==> config.mk <==
export PLATFORM = ihp-sg13g2
export DESIGN_NAME = instruction_fetch_unit
export DESIGN_NICKNAME = d
export VERILOG_FILES = /design/src/rtl/instruction_fetch_unit.sv
export SDC_FILE = /design/constraint.sdc
export NUM_CORES = 1
export LEC_CHECK = 0
export ABC_AREA = 0
export BUFFER_PORTS_ARGS = -buffer_cell sg13g2_buf_2
export CAP_MARGIN = 20
export CORE_MARGIN = 18
export CORE_UTILIZATION = 50
export CTS_CLUSTER_DIAMETER = 120
export DETAILED_ROUTE_END_ITERATION = 6
export PLACE_DENSITY = 0.78
export SETUP_SLACK_MARGIN = 0.3
export SLEW_MARGIN = 20
export SYNTH_ARGS = -nofsm -noshare
export SYNTH_HDL_FRONTEND = slang
export SYNTH_SLANG_ARGS = --single-unit
==> constraint.sdc <==
create_clock -name Clk -period 1.6 [get_ports Clk]
set_input_delay 0.16 -clock Clk [delete_from_list [all_inputs] [get_ports Clk]]
set_output_delay 0.16 -clock Clk [all_outputs]
set_load 0.05 [all_outputs]
==> src/rtl/instruction_fetch_unit.sv <==
`default_nettype none
// ============================================================================
// Module   : instruction_fetch_unit
// Brief    : PC owner, instruction-memory address driver and IF/ID register.
//            Optional halt detection enabled by defining IFU_HALT_DETECT_EN.
// Revision : 1.0 - initial release
// ============================================================================
module instruction_fetch_unit #(
  parameter int unsigned MEM_DEPTH = 1024,
  parameter int unsigned RESET_PC  = 0,
  parameter logic [31:0] HALT_WORD = 32'hFFFF_FFFF
) (
  input  logic        Clk,
  input  logic        Reset,
  input  logic        Stall,
  input  logic        Flush,
  input  logic        BranchTaken,
  input  logic [31:0] BranchTarget,
  input  logic [31:0] instructionIn,
  output logic [31:0] programCounterOut,
  output logic [31:0] ifidInstruction,
  output logic [31:0] ifidPcPlus1,
  output logic        ifidValid,
  output logic        addrError,
  output logic [31:0] fetchCount
);

  localparam logic [31:0] c_depth    = 32'(MEM_DEPTH);
  localparam logic [31:0] c_last     = c_depth - 32'd1;
  localparam logic [31:0] c_reset_pc = 32'(RESET_PC);
  localparam logic [31:0] c_nop      = 32'd0;

`ifdef IFU_HALT_DETECT_EN
  typedef enum logic [1:0] {
    S_BOOT   = 2'd0,
    S_RUN    = 2'd1,
    S_HALTED = 2'd2
  } state_t;
`else
  typedef enum logic [1:0] {
    S_BOOT = 2'd0,
    S_RUN  = 2'd1
  } state_t;

  // Without halt detection the halt encoding is an ordinary instruction.
  logic w_unused_halt;
  assign w_unused_halt = ^HALT_WORD;
`endif

  state_t      r_state, w_state_nxt;
  logic [31:0] r_pc, w_pc_nxt;
  logic [31:0] r_instr, w_instr_nxt;
  logic [31:0] r_pcp1, w_pcp1_nxt;
  logic        r_valid, w_valid_nxt;
  logic        r_err, w_err_nxt;
  logic [31:0] r_cnt, w_cnt_nxt;

  logic [31:0] w_pc_inc;
  logic [31:0] w_tgt_mod;
  logic        w_tgt_oor;

  assign w_pc_inc  = (r_pc == c_last) ? 32'd0 : r_pc + 32'd1;
  assign w_tgt_oor = (BranchTarget >= c_depth);
  assign w_tgt_mod = BranchTarget % c_depth;

  always_ff @(posedge Clk or negedge Reset) begin
    if (!Reset) begin
      r_state <= S_BOOT;
      r_pc    <= c_reset_pc;
      r_instr <= c_nop;
      r_pcp1  <= 32'd0;
      r_valid <= 1'b0;
      r_err   <= 1'b0;
      r_cnt   <= 32'd0;
    end else begin
      r_state <= w_state_nxt;
      r_pc    <= w_pc_nxt;
      r_instr <= w_instr_nxt;
      r_pcp1  <= w_pcp1_nxt;
      r_valid <= w_valid_nxt;
      r_err   <= w_err_nxt;
      r_cnt   <= w_cnt_nxt;
    end
  end

  always_comb begin
    w_state_nxt = r_state;
    w_pc_nxt    = r_pc;
    w_instr_nxt = r_instr;
    w_pcp1_nxt  = r_pcp1;
    w_valid_nxt = r_valid;
    w_err_nxt   = r_err;
    w_cnt_nxt   = r_cnt;
    case (r_state)
      // Memory read data is not trusted until one cycle after reset release.
      S_BOOT: w_state_nxt = S_RUN;
      S_RUN: begin
        if (BranchTaken) begin
          w_pc_nxt = w_tgt_mod;
          if (w_tgt_oor) w_err_nxt = 1'b1;
        end else if (!Stall) begin
          w_pc_nxt = w_pc_inc;
        end
        if (Flush || BranchTaken) begin
          w_instr_nxt = c_nop;
          w_pcp1_nxt  = 32'd0;
          w_valid_nxt = 1'b0;
        end else if (!Stall) begin
          w_instr_nxt = instructionIn;
          w_pcp1_nxt  = w_pc_inc;
          w_valid_nxt = 1'b1;
          w_cnt_nxt   = r_cnt + 32'd1;
`ifdef IFU_HALT_DETECT_EN
          if (instructionIn == HALT_WORD) w_state_nxt = S_HALTED;
`endif
        end
      end
`ifdef IFU_HALT_DETECT_EN
      // Halted: bubbles forever, all redirects and hazards ignored.
      S_HALTED: begin
        w_instr_nxt = c_nop;
        w_pcp1_nxt  = 32'd0;
        w_valid_nxt = 1'b0;
      end
`endif
      default: w_state_nxt = S_BOOT;
    endcase
  end

  assign programCounterOut = r_pc;
  assign ifidInstruction   = r_instr;
  assign ifidPcPlus1       = r_pcp1;
  assign ifidValid         = r_valid;
  assign addrError         = r_err;
  assign fetchCount        = r_cnt;

endmodule
`default_nettype wire
==> results of run 1 <==
-- power groups by stage --
stage | registers (mW) | logic (mW) | clock network, mW
6_report | 4.70 | 0.929 | 4.26
5_1_grt | 4.70 | 0.984 | 4.47
4_1_cts | 4.70 | 0.860 | 4.28
3_5_place_dp | 4.75 | 0.776 | 0
3_3_place_gp | 4.74 | 0.768 | 0
2_1_floorplan | 4.98 | 0.259 | 0
-- flip-flops by register name, summed over array words and instances, names as in the netlist --
register / cells
ifidValid: 1
programCounterOut: 32
addrError: 1
fetchCount: 32
ifidPcPlus1: 32
ifidInstruction: 32
r_state: 1
-- worst paths after layout --
path	from	endpoint	slack, ns
max in group asynchronous	Reset	fetchCount[18]	1.04
max	programCounterOut[8]	ifidPcPlus1[28]	0.23
max reg2reg	programCounterOut[8]	ifidPcPlus1[28]	0.23
min reg2reg	ifidPcPlus1[27]	ifidPcPlus1[27]	0.28
min	BranchTarget[23]	addrError	0.02
min in group asynchronous	Reset	programCounterOut[17]	0.16
-- metal layers --
| metal | track usage | vias up |
|---|---|---|
| Metal1 | - | 3084 |
| Metal4 | 0.00578 | 2 |
| Metal3 | 0.171 | 251 |
| Metal2 | 0.289 | 2959 |
| Metal5 | 0 | - |
-- stage by stage --
| step | power (mW) | utilization | std cells |
|---|---|---|---|
| after floorplan | 5.24 | - | 656 |
| final | 9.89 | 0.710 | 1014 |
| after detailed placement | 5.53 | 0.595 | 877 |
| after CTS | 9.84 | 0.691 | 979 |
| after global routing | 10.2 | 0.710 | 1014 |
| after global placement | 5.51 | 0.595 | 877 |
-- layout by cell type, fill, tap and decap left out, drive strengths merged --
cell type,instances
a22oi,45
a221oi,1
dlygate4sd3,31
nor2,17
a21o,25
nand4,25
dfrbpq,131
tiehi,1
or2,4
nor4,24
and2,10
xnor2,46
nand3,25
and4,4
or3,2
or4,4
inv,59
nand2,54
nand3b,3
nor3,25
o21ai,56
mux2,1
xor2,16
a21oi,10
and3,5
buf,382
nand2b,8
-- final cells by class --
type	instances	area (µm²)	area share
flip-flops and latches	131	6480	0.398
multi-input cells	410	4490	0.276
repair buffers	357	3430	0.211
clock buffers	56	1550	0.0955
inverters	56	305	0.0187
clock inverters	3	16.3	0.00100
tie cells	1	7.26	0.000446
-- worst max-delay path, cell delays in order (launching register included) --
cell and delay, ns:
dfrbpq_2 0.19, nand4_1 0.17, buf_1 0.13, or4_2 0.28, buf_4 0.11, nor4_2 0.15, xnor2_1 0.12, o21ai_1 0.09
-- kinds of logic (layout without fill, tap and decap cells) --
logic type | Yosys count | in the layout
AND/OR/NAND/NOR | 210 | 210
AO/OA/AOI/OAI | 137 | 137
flip-flops | 131 | 131
buffers and inverters | 114 | 472
XOR/XNOR | 62 | 62
other | 1 | 1
multiplexers | 1 | 1
-- timing repair --
action	4_1_cts	5_1_grt
hold buffers	31	0
endpoints found under the hold margin	31	0
gates resized for setup	6	30
pin swaps	8	26
setup buffers	12	35
setup endpoints to repair	40	92
==> impl_metrics.csv, run 1 <==
group,metric,value,unit
yosys,ys.flop_type,"dfrbpq_1",
critical_path,worstSetupStartpointType,"flip-flop",
yosys,synth.avg_cell_area,17.7,µm²
timing,fin_ws,0.231,ns
power,seq_power_share,0.475,
global_routing,grt_start_max_net_pins,17,
die,die_height,188,µm
detailed_routing,via_per_inst,6.21,
power,intPower,7.97,mW
critical_path,reg2reg_depth,7,
cts,clk_latency,0.37,ns
die,num_rows,40,
critical_path,cp.required,1.83,ns
timing,setup_violations,0,
power,irDropWorstVdd,6.56,mV
run_status,outcome,"finished with violations",
detailed_routing,drt-metal2-wl,16.2,mm
die,initial_core_util,0.505,
die,io_pins,199,
placement,placed_area,0.0137,mm²
yosys,synth_top_area_share,0.554,
yosys,synthXorXnorAreaFrac,0.0777,
yosys,synth-seq-cells,131,
critical_path,end_kind,"flip-flop",
timing,drv_fanout,1,
global_routing,grt_overflow_total,0,
global_routing,globalRouteTotalUtil,0.113,
yosys,ys_warn_count,1,
layout,syn_to_final_growth,40.6,%
yosys,synth-compound-area-share,0.123,
die,core-area,0.0229,mm²
placement,gp_congestion,0.612,
cts,cts_tree,"built",
global_routing,grt_antenna_before_repair,0,
critical_path,worst-setup-path-type,"reg2reg",
cts,cts.sinks,131,
die,fp.dieW,188,µm
yosys,netlist_top_cells_area,"dfrbpq_1 (55%), xnor2_1 (5.8%), o21ai_1 (4.4%)",
timing,fin_crit,1.37,ns
layout,fin_nets,1075,
power,power_density,607,mW/mm²
placement,dp.final_hpwl,21.0,mm
detailed_routing,ant_nets,0,
timing,slew_headroom,0.890,
power,pwr-share-comb,0.094,
detailed_routing,dr_wl_metal4,1.46,mm
die,die-area,0.0354,mm²
layout,fillers,995,
detailed_routing,num_vias,6296,
min_path,hp-class,"in2reg",
cts,ctsRootBufferMaster,"buf_8",
power,p_sw,1.91,mW
global_routing,grt_pass1_vias,6150,
detailed_routing,drt-wirelength-per-cell,30.7,µm
min_path,holdPathStages,3,
timing,hold_violations,0,
yosys,synthMuxAreaShare,0.00157,
detailed_routing,drtIter0Drc,434,
timing,grt_setup_unrepaired,"true",
global_routing,grt_pass1_wl,45.2,mm
critical_path,worstPathArrival,1.60,ns
layout,diodes,0,
yosys,yosysSeqAreaShare,0.554,
yosys,syn_area,0.0116,mm²
cts,htree_levels,5,
power,pwr-share-clk,0.431,
detailed_routing,drt_first_pass_iters,4,
cts,max-clock-path-buffers,3,
timing,setup_tns,0,ns
detailed_routing,drc,0,
run_status,violations,"fanout limit",
placement,port-buffer-count,198,
layout,final_area,0.0163,mm²
timing,max_freq,730,MHz
run,maxCapViolCount,0,
yosys,yosys.area_share.simple,0.171,
yosys,yosys.area.top_type,"dfrbpq_1",
placement,place_ws,0.186,ns
power,leakage,558,nW
cts,cts_buffers,49,
timing,tightest_slew,0.275,ns
yosys,yosysUniqueCellTypes,33,
power,switching_share,0.193,
timing,min_period_over_period,0.856,
yosys,synth_comb_area_leader,"simple AND/OR/NAND/NOR gates",
timing,fin_worst_skew,0.00635,ns
critical_path,cp_max_fo,4,
detailed_routing,routed_wl,31.1,mm
cts,path_clk_slew,0.03,ns
yosys,synth.most_common_cell,"dfrbpq_1",
timing,slew_viol_final,0,
timing,whs,0.0206,ns
layout,drive_gt1_frac,0.337,
yosys,ys_top_cells_by_count,"dfrbpq_1 (131), inv_1 (56), o21ai_1 (56)",
detailed_routing,metal3_length,13.5,mm
yosys,postSynthCellCount,656,
yosys,syn_nets,725,
die,nWellTaps,0,
Power figures use the tool's default switching activity.
==> inputs of run 2 (changes only) <==
--- a/config.mk
+++ b/config.mk
@@ -5,14 +5,14 @@
 export SDC_FILE = /design/constraint.sdc
 export NUM_CORES = 1
 export LEC_CHECK = 0
-export ABC_AREA = 0
+export ABC_AREA = 1
 export BUFFER_PORTS_ARGS = -buffer_cell sg13g2_buf_2
 export CAP_MARGIN = 20
 export CORE_MARGIN = 18
 export CORE_UTILIZATION = 50
 export CTS_CLUSTER_DIAMETER = 120
 export DETAILED_ROUTE_END_ITERATION = 6
-export PLACE_DENSITY = 0.78
+export PLACE_DENSITY = 0.79
 export SETUP_SLACK_MARGIN = 0.3
 export SLEW_MARGIN = 20
 export SYNTH_ARGS = -nofsm -noshare
==> run 2 against run 1 <==
  * Sequential share of layout area fell by 2.6 points
  * Clock skew increased by 0.0025 ns
  * Sequential power increased by 1%
  * The run ends with fanout limit, setup timing unresolved
  * Non-clock buffer count up 143
  * Clock-buffer cell count shrank 4
  * Power up 3.9%
  * Register-to-register slack got worse by 0.91 ns
  * Combinational power rose by 36%
  * First-iteration DRC count increased by 25%
  * Critical endpoint unchanged
==> impl_metrics.csv, run 2 <==
group,metric,value,unit
global_routing,grt_overflow_total,0,
min_path,min_to,"programCounterOut[6]",
cts,max-clock-path-buffers,3,
run_status,violations,"fanout limit, setup timing",
critical_path,worstSetupStartpointType,"flip-flop",
detailed_routing,drt-metal2-wl,18.0,mm
placement,port-buffer-count,198,
cts,cts_buffers,49,
die,fp.dieW,183,µm
timing,max_freq,439,MHz
timing,tightest_slew,0.267,ns
detailed_routing,top_layer,"Metal5",
detailed_routing,drc,0,
power,irDropWorstVdd,15.1,mV
detailed_routing,via_per_inst,5.70,
yosys,ys_top_cells_by_count,"dfrbpq_1 (131), nand2_1 (119), inv_1 (99)",
global_routing,grt_pass1_wl,46.7,mm
yosys,yosysUniqueCellTypes,30,
timing,slew_viol_final,0,
detailed_routing,dr_wl_metal4,2.69,mm
yosys,synth.most_common_cell,"dfrbpq_1",
die,io_pins,199,
min_path,hp-class,"in2reg",
yosys,synth.avg_cell_area,16.7,µm²
die,nWellTaps,0,
yosys,synth-seq-cells,131,
power,finalPower,10.3,mW
layout,most-common-layout-cells,"buf_2 (233), buf_1 (211), dfrbpq_1 (123)",
min_path,holdPathStages,3,
layout,drive_gt1_frac,0.325,
cts,clk_latency,0.37,ns
yosys,ys.flop_type,"dfrbpq_1",
global_routing,grt_start_max_net_pins,17,
placement,place_ws,-0.516,ns
layout,fin_nets,1246,
yosys,syn_area,0.0108,mm²
timing,fin_worst_skew,0.00883,ns
die,core-area,0.0211,mm²
yosys,ys_warn_count,1,
detailed_routing,metal3_length,12.5,mm
layout,layout_commonest_cell,"buf_2",
global_routing,grt_antenna_before_repair,0,
global_routing,grt_pass1_vias,6565,
timing,drv_fanout,1,
run,maxCapViolCount,0,
yosys,yosys.area.top_type,"dfrbpq_1",
cts,cts.sinks,131,
run_status,outcome,"finished with violations",
min_path,hp-start,"BranchTarget[6]",
layout,diodes,0,
layout,syn_to_final_growth,59.6,%
cts,htree_levels,5,
die,die-area,0.0336,mm²
yosys,netlist_top_cells_area,"dfrbpq_1 (59%), nand2_1 (8.0%), o21ai_1 (6.2%)",
yosys,syn_nets,718,
detailed_routing,ant_nets,0,
detailed_routing,num_vias,6734,
yosys,synth_top_area_share,0.592,
critical_path,end_kind,"flip-flop",
yosys,postSynthCellCount,649,
timing,fin_crit,2.28,ns
global_routing,globalRouteTotalUtil,0.123,
cts,cts_tree,"built",
timing,grt_setup_unrepaired,"true",
power,leakage,414,nW
critical_path,cp.required,1.84,ns
cts,ctsRootBufferMaster,"buf_8",
die,initial_core_util,0.514,
timing,hold_violations,0,
die,num_rows,38,
detailed_routing,routed_wl,33.2,mm
critical_path,reg2reg_depth,15,
detailed_routing,drt-wirelength-per-cell,28.1,µm
yosys,yosysSeqAreaShare,0.592,
die,die_height,183,µm
layout,fillers,740,
timing,min_period_over_period,1.42,
placement,dp.final_hpwl,20.0,mm
timing,fin_ws,-0.680,ns
cts,path_clk_slew,0.03,ns
critical_path,cp_max_fo,5,
critical_path,reg2reg_from,"programCounterOut[1]",
timing,slew_headroom,0.893,
timing,setup_tns,-46.69,ns
critical_path,reg2reg_to,"ifidPcPlus1[28]",
timing,setup_violations,90,
detailed_routing,drt_first_pass_iters,5,
power,power_density,594,mW/mm²
critical_path,worstPathArrival,2.52,ns
critical_path,worst-setup-path-type,"reg2reg",
detailed_routing,drtIter0Drc,544,
placement,gp_congestion,0.506,
critical_path,rrSetupSlack,-0.68,ns
==> run 2: changes by cell type after synthesis, sizes merged, moves of 7 or more <==
cell | previous run | this run
o21ai | 56 | 74
a22oi | 45 | 9
and2 | 10 | 3
inv | 56 | 100
a21oi | 10 | 30
a21o | 25 | 2
nor2 | 17 | 29
buf | 58 | 23
xnor2 | 46 | 23
nor4 | 24 | 6
nand2 | 54 | 122
nor2b | 0 | 10
==> run 2: kinds of logic (layout without fill, tap and decap cells) <==
logic type,count (synthesis),count (layout),synth area share
buf+inv,123,655,0.0676
simple gates,245,245,0.195
mux,1,1,0.00167
other cells,1,1,0.000670
flops,131,131,0.592
xor+xnor,33,33,0.0442
compound gates,115,115,0.0984
==> run 2: through the flow <==
step	cells	instance area, µm²	hold WS, ns	utilization
after detailed placement	954	13500	0.269	0.642
after global routing	1181	17300	0.0113	0.820
after global placement	954	13500	0.268	0.642
after CTS	1152	16800	0.00141	0.798
final	1181	17300	0.0406	0.820
after floorplan	649	10900	0.257	-
==> run 2: worst max-delay path, stage by stage, from the launching register on <==
cell      delay, ns
dfrbpq_2       0.19
nand2_2        0.06
nor3_2         0.09
nand4_1        0.15
nor3_2         0.12
nand4_1        0.19
nor3_2         0.15
nand4_1        0.23
nor3_2         0.16
nand4_1        0.18
nor3_2         0.22
buf_1          0.12
nand3_1        0.11
nand2_2        0.06
nand3_1        0.09
nand2_1        0.05
==> run 2: worst max path at each step <==
stage	from	endpoint	slack [ns]	cells after the start
after floorplan	BranchTaken	fetchCount[29]	-0.73	18
after global placement	BranchTaken	fetchCount[29]	-0.40	17
after detailed placement	programCounterOut[2]	ifidPcPlus1[28]	-0.52	15
after CTS	programCounterOut[1]	ifidPcPlus1[28]	-0.52	15
after global routing	programCounterOut[1]	ifidPcPlus1[24]	-0.92	15
final	programCounterOut[1]	ifidPcPlus1[28]	-0.68	15
==> run 2: where the power goes <==
part,internal (mW),total (mW),switching (mW)
clock,2.99,4.24,1.25
combinational,0.449,1.26,0.812
sequential,4.68,4.77,0.0938
==> run 2: area by class of cell <==
type / count / area [µm²] / share of cell area
clock inverters: 3 / 16.3 / 0.000944
tie cells: 1 / 7.26 / 0.000420
clock buffers: 52 / 1530 / 0.0882
inverters: 100 / 573 / 0.0331
multi-input cells: 394 / 3860 / 0.223
flip-flops and latches: 131 / 6430 / 0.372
repair buffers: 500 / 4880 / 0.282
==> run 2: layer usage <==
| layer | up-vias | GRT usage |
|---|---|---|
| Metal1 | 3281 | - |
| Metal2 | 3097 | 0.331 |
| Metal3 | 346 | 0.171 |
| Metal4 | 10 | 0.0104 |
| Metal5 | - | 0 |
==> run 2: what timing repair did <==
item | 4_1_cts | 5_1_grt
gates cloned | 0 | 0
hold buffers | 34 | 2
endpoints found under the hold margin | 34 | 2
setup endpoints to repair | 106 | 111
pin swaps | 19 | 27
setup buffers | 109 | 27
resized for setup | 62 | 59
==> inputs of run 3 (changes only) <==
--- a/config.mk
+++ b/config.mk
@@ -13,6 +13,7 @@
 export CTS_CLUSTER_DIAMETER = 120
 export DETAILED_ROUTE_END_ITERATION = 6
 export PLACE_DENSITY = 0.79
+export RECOVER_POWER = 100
 export SETUP_SLACK_MARGIN = 0.3
 export SLEW_MARGIN = 20
 export SYNTH_ARGS = -nofsm -noshare
==> run 3 against run 2 <==
  * The flow still finishes with violations (fanout limit, setup timing)
  * Sequential power about the same
  * Cell area decreased by 1.6%
  * Routed wire length decreased by 0.12%
  * Non-clock buffer count unchanged
  * Global-route usage unchanged
==> impl_metrics.csv, run 3 (synthesis results as in run 2) <==
group,metric,value,unit
run_status,outcome,"finished with violations",
run_status,violations,"fanout limit, setup timing",
timing,fin_worst_skew,0.00964,ns
critical_path,end_kind,"flip-flop",
cts,cts_buffers,49,
placement,port-buffer-count,198,
layout,drive_gt1_frac,0.202,
layout,layout_commonest_cell,"buf_1",
timing,grt_setup_unrepaired,"true",
cts,max-clock-path-buffers,3,
global_routing,globalRouteTotalUtil,0.123,
detailed_routing,via_per_inst,5.71,
die,nWellTaps,0,
placement,place_ws,-0.516,ns
timing,tightest_slew,0.281,ns
die,initial_core_util,0.514,
critical_path,worstSetupStartpointType,"flip-flop",
timing,max_freq,434,MHz
layout,fillers,840,
die,num_rows,38,
global_routing,grt_pass1_vias,6565,
layout,syn_to_final_growth,57.0,%
cts,ctsRootBufferMaster,"buf_8",
layout,diodes,0,
critical_path,cp_max_fo,4,
timing,slew_headroom,0.888,
timing,setup_violations,91,
min_path,hp-start,"BranchTarget[6]",
timing,hold_violations,0,
critical_path,worstPathArrival,2.53,ns
die,die-area,0.0336,mm²
placement,dp.final_hpwl,20.0,mm
timing,min_period_over_period,1.44,
timing,fin_crit,2.30,ns
critical_path,critPathLaunch,"programCounterOut[1]",
cts,cts.sinks,131,
detailed_routing,drt-wirelength-per-cell,28.1,µm
power,finalPower,10.2,mW
power,power_density,600,mW/mm²
cts,clk_latency,0.37,ns
global_routing,grt_pass1_wl,46.7,mm
detailed_routing,routed_wl,33.2,mm
critical_path,reg2reg_from,"programCounterOut[1]",
layout,most-common-layout-cells,"buf_1 (350), dfrbpq_1 (123), nand2_1 (99)",
cts,cts_tree,"built",
global_routing,grt_antenna_before_repair,0,
layout,regArea,0.00643,mm²
layout,multi_input_area,0.00384,mm²
die,fp.dieW,183,µm
run,maxCapViolCount,0,
global_routing,grt_start_max_net_pins,17,
timing,fin_ws,-0.702,ns
timing,slew_viol_final,0,
cts,htree_levels,5,
power,irDropWorstVdd,15.1,mV
cts,path_clk_slew,0.03,ns
detailed_routing,metal3_length,12.5,mm
power,leakage,407,nW
critical_path,cp.required,1.83,ns
detailed_routing,drc,0,
placement,gp_congestion,0.506,
die,core-area,0.0211,mm²
die,io_pins,199,
detailed_routing,dr_wl_metal4,2.56,mm
detailed_routing,num_vias,6741,
die,die_height,183,µm
detailed_routing,ant_nets,0,
detailed_routing,drt-metal2-wl,18.1,mm
timing,drv_fanout,1,
global_routing,grt_overflow_total,0,
min_path,hp-class,"in2reg",
detailed_routing,drt_first_pass_iters,5,
critical_path,worst-setup-path-type,"reg2reg",
detailed_routing,drtIter0Drc,527,
layout,fin_nets,1246,
run 3: cell count changes in the layout (fill, tap and decap cells not counted), moves of 2 or more:
cell	before	now
buf_1	211	350
buf_2	233	94
nor2_1	21	23
nor2_2	8	6
nand2_2	25	23
nand2_1	97	99
run 3: repair_timing:
action | in CTS | in global routing
pin swaps | 19 | 27
resized for setup | 62 | 59
endpoints found under the hold margin | 34 | 2
hold buffers | 34 | 2
setup endpoints to repair | 106 | 111
setup buffers | 109 | 27
run 3: critical path, stage by stage, from the launching register on:
cell	delay, ns
dfrbpq_2	0.19
nand2_2	0.06
nor3_2	0.09
nand4_1	0.15
nor3_2	0.12
nand4_1	0.18
nor3_2	0.15
nand4_1	0.23
nor3_2	0.17
nand3_1	0.16
nor3_2	0.17
nand2_1	0.11
o21ai_1	0.14
nand3_1	0.15
o21ai_1	0.11
run 3: report_power, final:
part	internal (mW)	total [mW]	switching, mW
Combinational	0.398	1.21	0.808
Clock	2.99	4.24	1.25
Sequential	4.68	4.77	0.0917
Total	8.06	10.2	2.15
run 3: layer usage:
metal   global-route usage  part of all wire  vias up
Metal3               0.171              0.38      325
Metal1                   -                 -     3285
Metal4              0.0104             0.077        4
Metal5                   0           0.00012        -
Metal2               0.331              0.54     3127
run 3: path summary, 6_finish.rpt:
path / cells after the start / endpoint / slack, ns
max in group asynchronous: 3 / ifidInstruction[23] / 0.83
min reg2reg: 1 / fetchCount[31] / 0.26
max: 14 / ifidPcPlus1[26] / -0.70
min: 3 / programCounterOut[6] / 0.04
min in group asynchronous: 1 / ifidPcPlus1[17] / 0.20
max reg2reg: 14 / ifidPcPlus1[26] / -0.70
run 3: final cells by class:
cell class,count,share of cell area
clock buffer,52,0.0896
clock inverter,3,0.000959
inverter,100,0.0336
multi-input combinational,394,0.225
sequential,131,0.378
tie,1,0.000426
timing repair buffer,500,0.272
run 3: metrics by stage:
step,std cells,instance area [µm²],hold WS [ns],TNS [ns],util
3_3_place_gp,954,13500,0.268,-10.52,0.642
5_1_grt,1181,17000,0.0113,-63.74,0.807
2_1_floorplan,649,10900,0.257,-20.75,-
4_1_cts,1152,16800,0.00141,-32.03,0.798
3_5_place_dp,954,13500,0.269,-14.29,0.642
6_report,1181,17000,0.0389,-48.04,0.807
